$ cat src/rtl/instr_stream_tx.sv
// instr_stream_tx
//   Host-side feeder for the 8-bit mini RISC core. 16-bit instructions are
//   queued in a small FIFO. Each one is sent to the core as two byte loads:
//   first the low byte on core_ui, whose bit 7 is the load strobe, then the
//   high byte on core_uio. The core then gets one execute cycle. After that
//   its result (core_uo) and debug bus (core_dbg) are captured for the host.
//
// Parameters
//   DEPTH       FIFO entries (power of 2, >= 2)
// Ports
//   clk, rst    clock; asynchronous active-high reset (shared with the core)
//   in_instr/in_valid/in_ready   instruction push interface
//   core_ui/core_uio             byte lanes into the core (registered)
//   core_uo/core_dbg             core result and {pc[4:0], rd[2:0]}
//   res_data/res_rd/res_pc/res_valid   captured result, res_valid is a 1-cycle pulse
//   busy, fifo_count             activity and occupancy status
//   clr_err, err_bit7, err_seq   sticky error flags and their synchronous clear
// Optional feature
//   `define SEQ_CHECK_EN enables the PC sequence check that drives err_seq.
//   Without it err_seq is tied to 0 and no expected-PC register exists.
module instr_stream_tx #(
    parameter int DEPTH = 4
) (
    input  logic                     clk,
    input  logic                     rst,
    input  logic [15:0]              in_instr,
    input  logic                     in_valid,
    output logic                     in_ready,
    output logic [7:0]               core_ui,
    output logic [7:0]               core_uio,
    input  logic [7:0]               core_uo,
    input  logic [7:0]               core_dbg,
    output logic [7:0]               res_data,
    output logic [2:0]               res_rd,
    output logic [4:0]               res_pc,
    output logic                     res_valid,
    output logic                     busy,
    output logic [$clog2(DEPTH):0]   fifo_count,
    input  logic                     clr_err,
    output logic                     err_bit7,
    output logic                     err_seq
);

    localparam int AW = $clog2(DEPTH);
    localparam logic [AW:0]   FULL    = DEPTH[AW:0];
    localparam logic [AW:0]   CNT_ONE = 1;
    localparam logic [AW-1:0] PTR_ONE = 1;

    typedef enum logic [2:0] {S_IDLE, S_LO, S_HI, S_EXEC, S_CAPT} state_t;

    // FIFO storage (not reset; only entries between the pointers are meaningful)
    logic [15:0]   mem_q [DEPTH];
    logic [AW-1:0] wr_ptr_q, rd_ptr_q;
    logic [AW:0]   count_q, count_d;

    state_t        state_q;
    logic [7:0]    hold_hi_q;      // high byte of the instruction in flight
    logic [7:0]    core_ui_q, core_uio_q;
    logic [7:0]    res_data_q;
    logic [2:0]    res_rd_q;
    logic [4:0]    res_pc_q;
    logic          res_valid_q;
    logic          err_bit7_q;

    logic [15:0]   head;
    logic          push, pop, drop;

    assign head = mem_q[rd_ptr_q];
    assign push = in_valid && in_ready;
    // Pops only happen in IDLE. A head with bit 7 clear is popped and discarded.
    assign pop  = (state_q == S_IDLE) && (count_q != '0);
    assign drop = pop && !head[7];

    always_comb begin
        count_d = count_q;
        case ({push, pop})
            2'b10:   count_d = count_q + CNT_ONE;
            2'b01:   count_d = count_q - CNT_ONE;
            default: count_d = count_q;
        endcase
    end

    always_ff @(posedge clk) begin
        if (push) begin
            mem_q[wr_ptr_q] <= in_instr;
        end
    end

    always_ff @(posedge clk or posedge rst) begin
        if (rst) begin
            wr_ptr_q <= '0;
            rd_ptr_q <= '0;
            count_q  <= '0;
        end else begin
            if (push) wr_ptr_q <= wr_ptr_q + PTR_ONE;
            if (pop)  rd_ptr_q <= rd_ptr_q + PTR_ONE;
            count_q <= count_d;
        end
    end

    // Sequencer. core_ui/core_uio are loaded on entry to each state, so the
    // registered lanes always match the current state.
    always_ff @(posedge clk or posedge rst) begin
        if (rst) begin
            state_q     <= S_IDLE;
            hold_hi_q   <= '0;
            core_ui_q   <= '0;
            core_uio_q  <= '0;
            res_data_q  <= '0;
            res_rd_q    <= '0;
            res_pc_q    <= '0;
            res_valid_q <= 1'b0;
            err_bit7_q  <= 1'b0;
        end else begin
            res_valid_q <= 1'b0;
            case (state_q)
                S_IDLE: begin
                    core_ui_q  <= 8'h00;
                    core_uio_q <= 8'h00;
                    if (pop && head[7]) begin
                        hold_hi_q <= head[15:8];
                        core_ui_q <= {1'b1, head[6:0]};
                        state_q   <= S_LO;
                    end
                end
                S_LO: begin
                    // bit 7 stays high: the second byte of the load pair
                    core_ui_q  <= 8'h80;
                    core_uio_q <= hold_hi_q;
                    state_q    <= S_HI;
                end
                S_HI: begin
                    core_ui_q  <= 8'h00;
                    core_uio_q <= 8'h00;
                    state_q    <= S_EXEC;
                end
                S_EXEC: begin
                    state_q <= S_CAPT;
                end
                S_CAPT: begin
                    res_data_q  <= core_uo;
                    res_rd_q    <= core_dbg[2:0];
                    res_pc_q    <= core_dbg[7:3];
                    res_valid_q <= 1'b1;
                    state_q     <= S_IDLE;
                end
                default: state_q <= S_IDLE;
            endcase

            // clear wins over a same-cycle set
            if (clr_err)   err_bit7_q <= 1'b0;
            else if (drop) err_bit7_q <= 1'b1;
        end
    end

`ifdef SEQ_CHECK_EN
    // The opcode is taken from instr[1:0]. Opcode 2'b11 (control flow) may
    // legitimately move the PC anywhere, so it is exempt from the check.
    logic [1:0] opcode_q;
    logic [4:0] exp_pc_q;
    logic [4:0] exp_pc_inc;
    logic       err_seq_q;
    logic       seq_mismatch;

    assign exp_pc_inc   = exp_pc_q + 5'd1;
    assign seq_mismatch = (state_q == S_CAPT) && (opcode_q != 2'b11) &&
                          (core_dbg[7:3] != exp_pc_inc);

    always_ff @(posedge clk or posedge rst) begin
        if (rst) begin
            opcode_q  <= '0;
            exp_pc_q  <= '0;
            err_seq_q <= 1'b0;
        end else begin
            if (pop && head[7]) opcode_q <= head[1:0];
            // resynchronise to the observed PC, whatever the opcode
            if (state_q == S_CAPT) exp_pc_q <= core_dbg[7:3];
            if (clr_err)           err_seq_q <= 1'b0;
            else if (seq_mismatch) err_seq_q <= 1'b1;
        end
    end
    assign err_seq = err_seq_q;
`else
    assign err_seq = 1'b0;
`endif

    assign in_ready   = (count_q != FULL);
    assign busy       = (state_q != S_IDLE) || (count_q != '0);
    assign fifo_count = count_q;
    assign core_ui    = core_ui_q;
    assign core_uio   = core_uio_q;
    assign res_data   = res_data_q;
    assign res_rd     = res_rd_q;
    assign res_pc     = res_pc_q;
    assign res_valid  = res_valid_q;
    assign err_bit7   = err_bit7_q;

endmodule

$ cat config.mk
export PLATFORM = ihp-sg13g2
export DESIGN_NAME = instr_stream_tx
export DESIGN_NICKNAME = d
export VERILOG_FILES = /design/src/rtl/instr_stream_tx.sv
export SDC_FILE = /design/constraint.sdc
export NUM_CORES = 1
export LEC_CHECK = 0
export BUFFER_PORTS_ARGS = -buffer_cell sg13g2_buf_4
export CORE_ASPECT_RATIO = 1.1
export CORE_MARGIN = 30
export CORE_UTILIZATION = 56
export DETAILED_ROUTE_END_ITERATION = 10
export PLACE_DENSITY = 0.86
export SYNTH_ARGS = -nofsm -noshare
export SYNTH_HDL_FRONTEND = slang
export SYNTH_SLANG_ARGS = --single-unit
$ cat constraint.sdc
create_clock -name clk -period 1.5 [get_ports clk]
set_clock_uncertainty 0.15 [all_clocks]
set_input_delay 0.075 -clock clk [delete_from_list [all_inputs] [get_ports clk]]
set_output_delay 0.075 -clock clk [all_outputs]
set_load 0.01 [all_outputs]
======== Word-level counts from Yosys, hierarchy flattened ========
Memories as Yosys holds them, arrays and structs flattened.
Cells that the tools add are included.
storage, ports and cells
  flip-flop bits (word level) ............. 52
  latch bits .............................. 0
  RAM bits ................................ 64
  memory bits (read-only) ................. 0
  output and inout port bits .............. 40
  memories kept ........................... 1
memory list
  name   words  bits a word  read ports  clocked after memory_dff  wr ports  line  RTL
  mem_q  4      16           1           0                         1         52    logic [15:0] mem_q [DEPTH];
operators by class
  add/sub/neg operators ................... 4
  multipliers ............................. 0
  div/mod/pow operators ................... 0
  magnitude comparators ................... 0
  equality and inequality tests ........... 8
  shifts and indexed selects .............. 0
  mux-type cells .......................... 11
  bitwise gates (word level) .............. 0
  reductions and logical operators ........ 15
operators by type and width
  operator                                               number
  case mux 8 bit (3 select lines)                        1
  case mux 8 bit (2 select lines)                        1
  case mux 3 bit (4 select lines)                        1
  nonzero test 3 bit                                     3
  2-to-1 mux 8 bit                                       1
  == test 3 x 2 -> 1 bit, second input constant          2
  case mux 3 bit (2 select lines)                        1
  nonzero test 2 bit                                     3
  2-to-1 mux 1 bit                                       5
  adder 2 x 1 -> 2 bit, second input constant            2
  logical AND 1 bit                                      4
  adder 3 x 1 -> 3 bit, second input constant            1
  == test 3 x 1 -> 1 bit, second input constant          1
  == test 3 bit, second input constant                   1
  zero test 3 bit                                        1
  2-to-1 mux 3 bit                                       1
  inequality test 3 bit, second input constant           1
  subtractor 3 x 1 -> 3 bit, second input constant       1
  == test 2 x 1 -> 1 bit, second input constant          1
  == test 2 bit, second input constant                   1
  inequality test 2 x 1 -> 1 bit, second input constant  1
  AND reduction 2 bit                                    1
  OR reduction 2 bit                                     1
  zero test 1 bit                                        1
  logical OR 1 bit                                       1

======== Logic depth before layout (Yosys ltp) ========
Gate-level depths: netlist of the first run.
  word-level depth ........................ 5
  depth in mapped cells ................... 7
  gate-level depth less buffers ........... 4

======== Worst setup path before layout of the first run ========
OpenSTA, ideal clock, no wires.
  path type ............................... register -> register
  from .................................... register count_q[0] (netlist: fifo_count[0])
  to ...................................... memory mem_q[0][0]
  arrival ................................. 1.008 ns
  data required time ...................... 1.228 ns
  setup slack ............................. 0.220 ns
  cell stages (with the launch flop) ...... 6
  buffers on the path ..................... 1
  cell sequence ........................... dfrbpq_1 > nor2_2 > a21o_1 > nor3_2 > buf_8 > mux2_1
between the ends
  word-level cells in the longest chain between the ends .. 4
ends and longest elaborated chain
  item                                    line  RTL
  start, declared                         54    logic [AW:0] count_q, count_d;
  start signal, assigned                  97    count_q <= count_d;
  inequality test 3 bit                   187   assign in_ready = (count_q != FULL);
  logical AND 1 bit                       69    assign push = in_valid && in_ready;
  2-to-1 mux 1 bit                        84    if (push) begin
  2-to-1 mux 1 bit (implied by the code)  85    mem_q[wr_ptr_q] <= in_instr;
  end, declared                           52
No other way between the ends.

======== Final worst setup path of the first run ========
  from .................................... register state_q[0]
  to ...................................... output busy
between the ends
  word-level cells in the longest chain between the ends .. 2
ends and longest elaborated chain
  item                    line  RTL
  start, declared         56    state_t state_q;
  start signal, assigned  105   state_q <= S_IDLE;
  start signal, assigned  123   state_q <= S_LO;
  start signal, assigned  130   state_q <= S_HI;
  nonzero test 3 bit      188   assign busy = (state_q != S_IDLE) || (count_q != '0);
  logical OR 1 bit        188
  end, declared           37    output logic busy,
No other way between the ends.

==> flow_metrics.env, run 1 <==
export IMPL_ir_drop_mv=13.38
export IMPL_clkSlewWorstSetupHoldPaths_ps=30
export IMPL_whs_path_depth=3
export IMPL_dp_cells=477
export IMPL_antenna_left=0
export IMPL_cts_sinks=116
export IMPL_hold_end="res_rd[1]$_DFFE_PP0P_"
export IMPL_violations="max-fanout violations"
export IMPL_fin_nets=600
export IMPL_rsz0062_at_grt="no"
export IMPL_setup_ws_ps=101.0
export IMPL_min_period_ps=1399
export IMPL_grt_usage=0.06871
export IMPL_r2r_cells=5
export IMPL_final_cell_mix="dfrbpq_1 (116), buf_4 (108), mux2_1 (82), tiehi (64)"
export IMPL_diodes=0
export IMPL_min_period_over_period=0.9327
export IMPL_worst_ep_arrival_time_ps=1170
export IMPL_instances_no_fill=574
export IMPL_total_leakage_power_nw=358.5
export IMPL_ys_flop_type="dfrbpq_1"
export IMPL_numCtsBuffers=49
export IMPL_vias=3278
export IMPL_metal4_length_um=180
export IMPL_regToRegEndpoint="mem_q[2][11]$_DFFE_PP_"
export IMPL_setup_viol=0
export IMPL_ioPinCount=76
export IMPL_maxCapViolCount=0
export IMPL_r2r_start="fifo_count[1]$_DFFE_PP0P_"
export IMPL_finalMaxSlewViolations=0
export IMPL_nFillCells=561
export IMPL_wire_per_inst_um=30.47
export IMPL_drc=0
export IMPL_grt_pass1_vias=3538
export IMPL_gp_congestion=0.5579
export IMPL_path_max_fanout=7
export IMPL_final_util=0.7568
export IMPL_grt_max_degree=17
export IMPL_drt_metal2_wl_mm=9.929
export IMPL_synth_warnings=1
export IMPL_grt_pass1_wl_mm=26.61
export IMPL_required_ps=1270
export IMPL_dr_pass1_iters=4
export IMPL_drv_fanout=1
export IMPL_synth_distinct_cells=32
export IMPL_hold_path_class="in2reg"
export IMPL_whs_ps=79.02
export IMPL_syn_inst=325
export IMPL_place_hpwl_mm=11.88
export IMPL_fin_area_um2=12020
export IMPL_cts_tree="done"
export IMPL_post_drt_via_cell_ratio=5.711
export IMPL_reg2reg_slack_ps=140
export IMPL_die_w_um=180.6
export IMPL_core_um2=15880
export IMPL_ys_seq_area_frac=0.6342
export IMPL_die_h_um=192.7
export IMPL_final_common_cell="dfrbpq_1"
export IMPL_hold_viol=0
export IMPL_slew_headroom=0.8306
export IMPL_post_cts_repair_setup_buffers=0
export IMPL_tap_cells=0
export IMPL_finalWirelength_mm=17.49
export IMPL_cp_end_kind="output port"
export IMPL_cts_buffer_depth=3
export IMPL_start_util=0.5645
export IMPL_htree_levels=5
export IMPL_cts_resized=0
export IMPL_fmax_mhz=714.8
export IMPL_p_total_mw=12.95
export IMPL_place_area_um2=10510
export IMPL_area_delta_synth_final_pct=34.08
export IMPL_worstHoldStart="core_dbg[1]"
export IMPL_drtIter0Drc=132
export IMPL_dieArea_um2=34800
export IMPL_insertion_delay_ps=430
export IMPL_io_buffers=74
export IMPL_root_buffer="buf_4"
export IMPL_crit_type="reg2out"
export IMPL_ys_seq_elements=116
export IMPL_worstMarginPinSlew_ps=424.8
export IMPL_layout_drive_gt1_share=0.2474
export IMPL_antenna_found_initial=0
export IMPL_grt_overflow=0
export IMPL_start_kind="flop"
export IMPL_fin_tns_setup_ps=0
export IMPL_power_density_nw_per_um2=1078
export IMPL_syn_area_per_cell_um2=27.57
export IMPL_status="complete, but fails checks"
export IMPL_metal3_length_mm=7.376
export IMPL_rows=35
export IMPL_place_ws_ps=171.7
export IMPL_synth_cell_area_um2=8961
==> critical path, cell delays in order, from the launching register on <==
cell and delay [ps]:
dfrbpq_1 250, nor3_2 130, buf_1 160, nand3_1 110, buf_4 100
==> repair_timing <==
| item | 4_1_cts | 5_1_grt |
|---|---|---|
| hold buffers | 36 | 0 |
| setup endpoints to repair | 0 | 0 |
| endpoints found under the hold margin | 93 | 0 |
==> layout make-up <==
type                            count  area, um^2  share of cell area
Multi-Input combinational cell    164        2867              0.2386
Clock inverter                     12       65.32            0.005436
Tie cell                           65       471.7             0.03926
Sequential cell                   116        5683              0.4730
Inverter                           24       130.6             0.01087
Timing Repair Buffer              144        1941              0.1616
Clock buffer                       49       856.4             0.07128
==> routing by layer <==
| metal | vias up | track usage | share of wire |
|---|---|---|---|
| Metal1 | 1700 | - | - |
| Metal5 | - | 0 | 0.00034 |
| Metal4 | 2 | 0 | 0.010 |
| Metal3 | 54 | 0.1020 | 0.42 |
| Metal2 | 1522 | 0.1830 | 0.57 |
==> sequential cells by signal, indices dropped and copies added (netlist names) <==
| name | count |
|---|---|
| fifo_count | 3 |
| core_ui | 8 |
| mem_q | 64 |
| state_q | 3 |
| res_data | 8 |
| err_bit7 | 1 |
| wr_ptr_q | 2 |
| hold_hi_q | 8 |
| rd_ptr_q | 2 |
| res_pc | 5 |
| core_uio | 8 |
| res_valid | 1 |
| res_rd | 3 |
==> cell usage after synthesis, drive strengths merged, types with 3 or more instances <==
cell,instances,share of area
a21oi,4,0.0047
nor2,7,0.0061
dfrbpq,116,0.63
xnor2,5,0.0081
nand3,3,0.0030
a22oi,16,0.019
nor3,6,0.0085
mux2,88,0.18
buf,19,0.030
mux4,16,0.068
inv,24,0.015
nand2,4,0.0032
==> worst max-delay path by stage <==
| stage | start | to | slack (ps) | depth (start not counted) |
|---|---|---|---|---|
| after floorplan | rst | core_ui[0]$_DFFE_PP0P_ | 160 | 1 |
| after global placement | rd_ptr_q[0]$_DFFE_PP0P_ | hold_hi_q[6]$_DFFE_PP0P_ | 180 | 3 |
| after detailed placement | rd_ptr_q[0]$_DFFE_PP0P_ | hold_hi_q[1]$_DFFE_PP0P_ | 170 | 3 |
| after CTS | state_q[0]$_DFFE_PP0P_ | busy | 80 | 4 |
| after global routing | state_q[0]$_DFFE_PP0P_ | busy | 10 | 4 |
| final | state_q[0]$_DFFE_PP0P_ | busy | 100 | 4 |
==> report_power, final <==
group / internal (mW) / switching, mW
logic: 2.14 / 1.32
clock network: 1.60 / 0.971
registers: 6.28 / 0.631
total: 10.0 / 2.92
==> cells by family (layout without fill, tap and decap cells) <==
kind of cell / count (synthesis) / count (layout) / share of synthesized area
muxes: 104 / 104 / 0.2474
buffers and inverters: 43 / 229 / 0.04434
other: 2 / 65 / 0.001620
xor gates and xnor gates: 6 / 6 / 0.009719
and+or+nand+nor: 29 / 29 / 0.03219
DFF: 116 / 116 / 0.6342
AOI/OAI and AO/OA: 25 / 25 / 0.03051
Note: power is estimated with default switching activity, not from simulation.
==> run 2, diff against run 1 <==
CORE_MARGIN = 24   (was 30)
==> flow_metrics.env, run 2 (synthesized netlist as in run 1, its figures left out) <==
export IMPL_drv_fanout=1
export IMPL_reg2reg_slack_ps=70
export IMPL_status="complete, but fails checks"
export IMPL_violations="max-fanout violations"
export IMPL_regToRegEndpoint="mem_q[3][0]$_DFFE_PP_"
export IMPL_cts_buffer_depth=3
export IMPL_slew_headroom=0.8383
export IMPL_setup_viol=0
export IMPL_drtIter0Drc=179
export IMPL_numCtsBuffers=49
export IMPL_ioPinCount=76
export IMPL_dp_cells=477
export IMPL_switching_share=0.2244
export IMPL_pwr_share_comb=0.269
export IMPL_netSwitchingPower_mw=2.903
export IMPL_hold_viol=0
export IMPL_area_delta_synth_final_pct=34.01
export IMPL_total_leakage_power_nw=334.7
export IMPL_diodes=0
export IMPL_top_register="mem_q"
export IMPL_cts_sinks=116
export IMPL_start_util=0.5787
export IMPL_fin_tns_setup_ps=0
export IMPL_ir_drop_mv=10.79
export IMPL_insertion_delay_ps=410
export IMPL_hold_end="res_rd[1]$_DFFE_PP0P_"
export IMPL_setup_ws_ps=71.40
export IMPL_critical_path_startpoint="fifo_count[1]$_DFFE_PP0P_"
export IMPL_grt_usage=0.07779
export IMPL_wire_per_inst_um=29.94
export IMPL_power_density_nw_per_um2=1077
export IMPL_die_w_um=168.6
export IMPL_antenna_left=0
export IMPL_grt_pass1_wl_mm=26.65
export IMPL_core_um2=15480
export IMPL_final_common_cell="dfrbpq_1"
export IMPL_maxCapViolCount=0
export IMPL_seqPwrFrac=0.534
export IMPL_r2r_cells=5
export IMPL_post_drt_via_cell_ratio=5.704
export IMPL_largest_reg_flops=64
export IMPL_dr_pass1_iters=4
export IMPL_dieArea_um2=30460
export IMPL_worst_ep_arrival_time_ps=1570
export IMPL_final_cell_mix="dfrbpq_1 (116), buf_4 (107), mux2_1 (82), tiehi (64)"
export IMPL_min_period_over_period=0.9524
export IMPL_crit_type="reg2reg"
export IMPL_antenna_found_initial=0
export IMPL_fin_nets=600
export IMPL_grt_max_degree=17
export IMPL_gp_congestion=0.5680
export IMPL_required_ps=1650
export IMPL_grt_pass1_vias=3612
export IMPL_cts_resized=0
export IMPL_fmax_mhz=700.0
export IMPL_post_cts_repair_setup_buffers=0
export IMPL_die_h_um=180.7
export IMPL_r2r_start="fifo_count[1]$_DFFE_PP0P_"
export IMPL_worstHoldStart="core_dbg[1]"
export IMPL_clkSlewWorstSetupHoldPaths_ps=40
export IMPL_path_max_fanout=7
export IMPL_htree_levels=5
export IMPL_internal_power_mw=10.03
export IMPL_tap_cells=0
export IMPL_drc=0
export IMPL_cp_end_kind="flop"
export IMPL_root_buffer="buf_4"
export IMPL_start_kind="flop"
export IMPL_vias=3274
export IMPL_place_ws_ps=119.7
export IMPL_min_period_ps=1429
export IMPL_cts_tree="done"
export IMPL_place_hpwl_mm=11.55
export IMPL_instances_no_fill=574
export IMPL_hold_path_class="in2reg"
export IMPL_io_buffers=74
export IMPL_rows=34
export IMPL_final_util=0.7756
export IMPL_finalWirelength_mm=17.19
export IMPL_whs_ps=88.63
export IMPL_worstMarginPinSlew_ps=405.4
export IMPL_finalMaxSlewViolations=0
export IMPL_grt_overflow=0
export IMPL_whs_path_depth=3
export IMPL_clkPwrFrac=0.198
export IMPL_nFillCells=530
export IMPL_layout_drive_gt1_share=0.2474
export IMPL_rsz0062_at_grt="no"
run 2: cell count changes in the layout (fill, tap and decap cells not counted):
cell | previous run | this run
buf_2 | 5 | 6
buf_4 | 108 | 107
run 2: metal layers:
| metal | vias to the layer above | track usage | routed length (um) |
|---|---|---|---|
| Metal1 | 1700 | - | - |
| Metal2 | 1518 | 0.1992 | 9461 |
| Metal3 | 56 | 0.1198 | 7449 |
| Metal4 | 0 | 0.0002891 | 274 |
| Metal5 | - | 0 | 0 |
run 2: stage by stage:
stage | instance area, um^2 | power, mW
after global routing | 12010 | 13.55
final | 12010 | 12.94
after global placement | 10500 | 10.13
after CTS | 11990 | 12.93
after detailed placement | 10500 | 10.30
after floorplan | 9419 | 9.157
run 2: area by class of cell:
cell class	count	area, um^2	share of cell area
Timing Repair Buffer	144	1936	0.1612
Clock buffer	49	856.4	0.07131
Sequential cell	116	5683	0.4732
Tie cell	65	471.7	0.03928
Inverter	24	130.6	0.01088
Multi-Input combinational cell	164	2867	0.2387
Clock inverter	12	65.32	0.005439
run 2: critical path: stages (launching register included):
cell,delay [ps]
dfrbpq_1,260
nor2_2,100
a21oi_2,150
nand3_1,190
buf_1,260
mux2_1,190
run 2: how the worst max path moves through the flow:
| stage | to | cells past startpoint |
|---|---|---|
| global placement | mem_q[3][0]$_DFFE_PP_ | 5 |
| detailed placement | mem_q[3][0]$_DFFE_PP_ | 5 |
| CTS | mem_q[3][5]$_DFFE_PP_ | 5 |
| finish | mem_q[3][0]$_DFFE_PP_ | 5 |
| global route | mem_q[2][13]$_DFFE_PP_ | 5 |
| floorplan | core_ui[0]$_DFFE_PP0P_ | 1 |
run 2: what timing repair did:
| item | CTS | global route |
|---|---|---|
| hold buffers | 35 | 1 |
| endpoints found under the hold margin | 98 | 1 |
| setup endpoints to repair | 0 | 0 |
run 2: power groups by stage:
stage          combinational (mW)  clock, mW  sequential (mW)
3_5_place_dp                 3.37          0             6.93
6_report                     3.47       2.56             6.90
5_1_grt                      3.75       2.77             7.04
4_1_cts                      3.47       2.57             6.89
2_1_floorplan                2.36          0             6.80
3_3_place_gp                 3.27          0             6.86
==> run 3, diff against run 2 <==
ABC_AREA = 1   (was not set)
CORE_UTILIZATION = 57   (was 56)
PLACE_DENSITY = 0.87   (was 0.86)
==> flow_metrics.env, run 3 <==
export IMPL_status="complete, but fails checks"
export IMPL_violations="max-fanout violations"
export IMPL_vias=4508
export IMPL_synth_distinct_cells=22
export IMPL_slew_headroom=0.8878
export IMPL_cts_sinks=116
export IMPL_dr_pass1_iters=4
export IMPL_min_period_ps=1398
export IMPL_place_hpwl_mm=13.39
export IMPL_start_kind="flop"
export IMPL_netlist_area_leader_share=0.6076
export IMPL_post_drt_via_cell_ratio=5.685
export IMPL_die_w_um=170.1
export IMPL_yosysMostFrequentCell="o21ai_1"
export IMPL_dieArea_um2=31020
export IMPL_path_max_fanout=7
export IMPL_setup_ws_ps=101.9
export IMPL_drt_metal2_wl_mm=10.68
export IMPL_power_density_nw_per_um2=1009
export IMPL_grt_usage=0.08724
export IMPL_metal4_length_um=787
export IMPL_fin_nets=819
export IMPL_insertion_delay_ps=430
export IMPL_drc=0
export IMPL_wire_per_inst_um=24.37
export IMPL_root_buffer="buf_4"
export IMPL_hold_path_class="in2reg"
export IMPL_finalWirelength_mm=19.33
export IMPL_diodes=0
export IMPL_total_leakage_power_nw=317.6
export IMPL_required_ps=1620
export IMPL_crit_type="reg2reg"
export IMPL_gp_congestion=0.5624
export IMPL_cp_end_kind="flop"
export IMPL_ys_seq_area_frac=0.6076
export IMPL_grt_overflow=0
export IMPL_htree_levels=5
export IMPL_top_layer="Metal5"
export IMPL_area_delta_synth_final_pct=33.13
export IMPL_nFillCells=544
export IMPL_yosys_top_cells_count="o21ai_1 (134), dfrbpq_1 (116), nand2_1 (102), inv_1 (61), nor2_1 (26)"
export IMPL_grt_pass1_wl_mm=30.94
export IMPL_antenna_found_initial=0
export IMPL_synth_top_cell_by_area="dfrbpq_1"
export IMPL_antenna_left=0
export IMPL_min_period_over_period=0.9321
export IMPL_io_buffers=74
export IMPL_metal3_length_mm=7.842
export IMPL_largest_reg_flops=64
export IMPL_place_ws_ps=78.52
export IMPL_grt_max_degree=17
export IMPL_top_register="mem_q"
export IMPL_synth_cell_area_um2=9353
export IMPL_finalMaxSlewViolations=0
export IMPL_drv_fanout=1
export IMPL_ir_drop_mv=23.39
export IMPL_worst_ep_arrival_time_ps=1520
export IMPL_rows=34
export IMPL_cts_tree="done"
export IMPL_worstMarginPinSlew_ps=281.3
export IMPL_ys_seq_elements=116
export IMPL_setup_viol=0
export IMPL_start_util=0.5969
export IMPL_layout_drive_gt1_share=0.1866
export IMPL_numCtsBuffers=49
export IMPL_synthTopCellsByArea="dfrbpq_1 (61%), o21ai_1 (13%), nand2_1 (7.9%)"
export IMPL_core_um2=15670
export IMPL_syn_area_per_cell_um2=17.61
export IMPL_grt_pass1_vias=4604
export IMPL_clkSlewWorstSetupHoldPaths_ps=40
export IMPL_final_cell_mix="o21ai_1 (134), dfrbpq_1 (116), buf_4 (112), nand2_1 (102), inv_1 (73)"
export IMPL_reg2reg_slack_ps=100
export IMPL_fmax_mhz=715.3
export IMPL_layout_area_seq_um2=5683
export IMPL_ioPinCount=76
export IMPL_final_common_cell="o21ai_1"
export IMPL_ys_flop_type="dfrbpq_1"
export IMPL_maxCapViolCount=0
export IMPL_synth_warnings=1
export IMPL_die_h_um=182.4
export IMPL_cts_buffer_depth=3
export IMPL_drtIter0Drc=342
export IMPL_multi_input_area_um2=2890
export IMPL_hold_viol=0
export IMPL_tap_cells=0
export IMPL_whs_ps=77.62
export IMPL_syn_inst=531
[run 3: changes by cell type after synthesis, sizes merged, moves of 3 or more]
cell / previous run / this run
inv: 24 / 61
nand2: 4 / 107
a21oi: 4 / 20
buf: 19 / 30
nor3: 6 / 3
o21ai: 2 / 134
nor2: 7 / 29
mux4: 16 / 0
mux2: 88 / 16
a22oi: 16 / 1
[run 3: final timing paths]
path	endpoint	depth (start not counted)	startpoint
min in group asynchronous	res_pc[3]$_DFFE_PP0P_	3	rst
worst max register to register	mem_q[0][8]$_DFFE_PP_	8	fifo_count[0]$_DFFE_PP0P_
worst min-delay path	res_pc[3]$_DFFE_PP0P_	3	core_dbg[6]
worst min register to register	wr_ptr_q[0]$_DFFE_PP0P_	1	wr_ptr_q[0]$_DFFE_PP0P_
max in group asynchronous	hold_hi_q[6]$_DFFE_PP0P_	5	rst
worst max-delay path	mem_q[0][8]$_DFFE_PP_	8	fifo_count[0]$_DFFE_PP0P_
[run 3: final cells by class]
class / instances / area share
multi-input cells: 322 / 0.2321
clock buffers: 49 / 0.06877
clock inverters: 12 / 0.005246
inverters: 61 / 0.02666
tie cells: 65 / 0.03788
flip-flops and latches: 116 / 0.4564
repair buffers: 168 / 0.1730
[run 3: power by group]
group          switching (mW)  total, mW  internal (mW)
Combinational            1.94       3.39           1.45
Sequential              0.532       6.63           6.10
Clock                   0.945       2.55           1.61
[run 3: critical path, stage by stage, from the launching register on]
cell and delay, ps:
dfrbpq_1 240, nor2_2 80, nand2_2 50, nand2_2 110, inv_1 110, nand3_1 100, buf_4 110, buf_1 110
o21ai_1 180
[run 3: kinds of logic (layout without fill, tap and decap cells)]
| kind of cell | after synthesis | in the layout | synth area share |
|---|---|---|---|
| multiplexers | 16 | 16 | 0.03104 |
| XOR/XNOR | 6 | 6 | 0.009311 |
| buffers and inverters | 91 | 290 | 0.08186 |
| AO/OA/AOI/OAI | 155 | 155 | 0.1505 |
| other | 2 | 65 | 0.001552 |
| flip-flops | 116 | 116 | 0.6076 |
| AND/OR/NAND/NOR | 145 | 145 | 0.1181 |
[run 3: per-stage QoR]
stage | power [mW] | std cells | instance area (um^2) | setup TNS, ps | utilization
3_5_place_dp | 9.843 | 694 | 10920 | 0 | 0.6967
6_report | 12.57 | 793 | 12450 | 0 | 0.7947
3_3_place_gp | 9.638 | 694 | 10920 | 0 | 0.6967
4_1_cts | 12.49 | 791 | 12430 | 0 | 0.7931
5_1_grt | 13.24 | 793 | 12450 | -35.98 | 0.7947
2_1_floorplan | 8.623 | 594 | 9810 | 0 | -
[run 3: what timing repair did]
action	in CTS	in global routing
gates resized for setup	0	2
endpoints found under the hold margin	96	0
hold buffers	36	0
setup endpoints to repair	0	29
setup buffers	0	2
[run 3: layer usage]
layer / global-route usage / up-vias
Metal5: 0 / -
Metal4: 0.005150 / 2
Metal3: 0.1251 / 154
Metal2: 0.2302 / 2081
Metal1: - / 2271
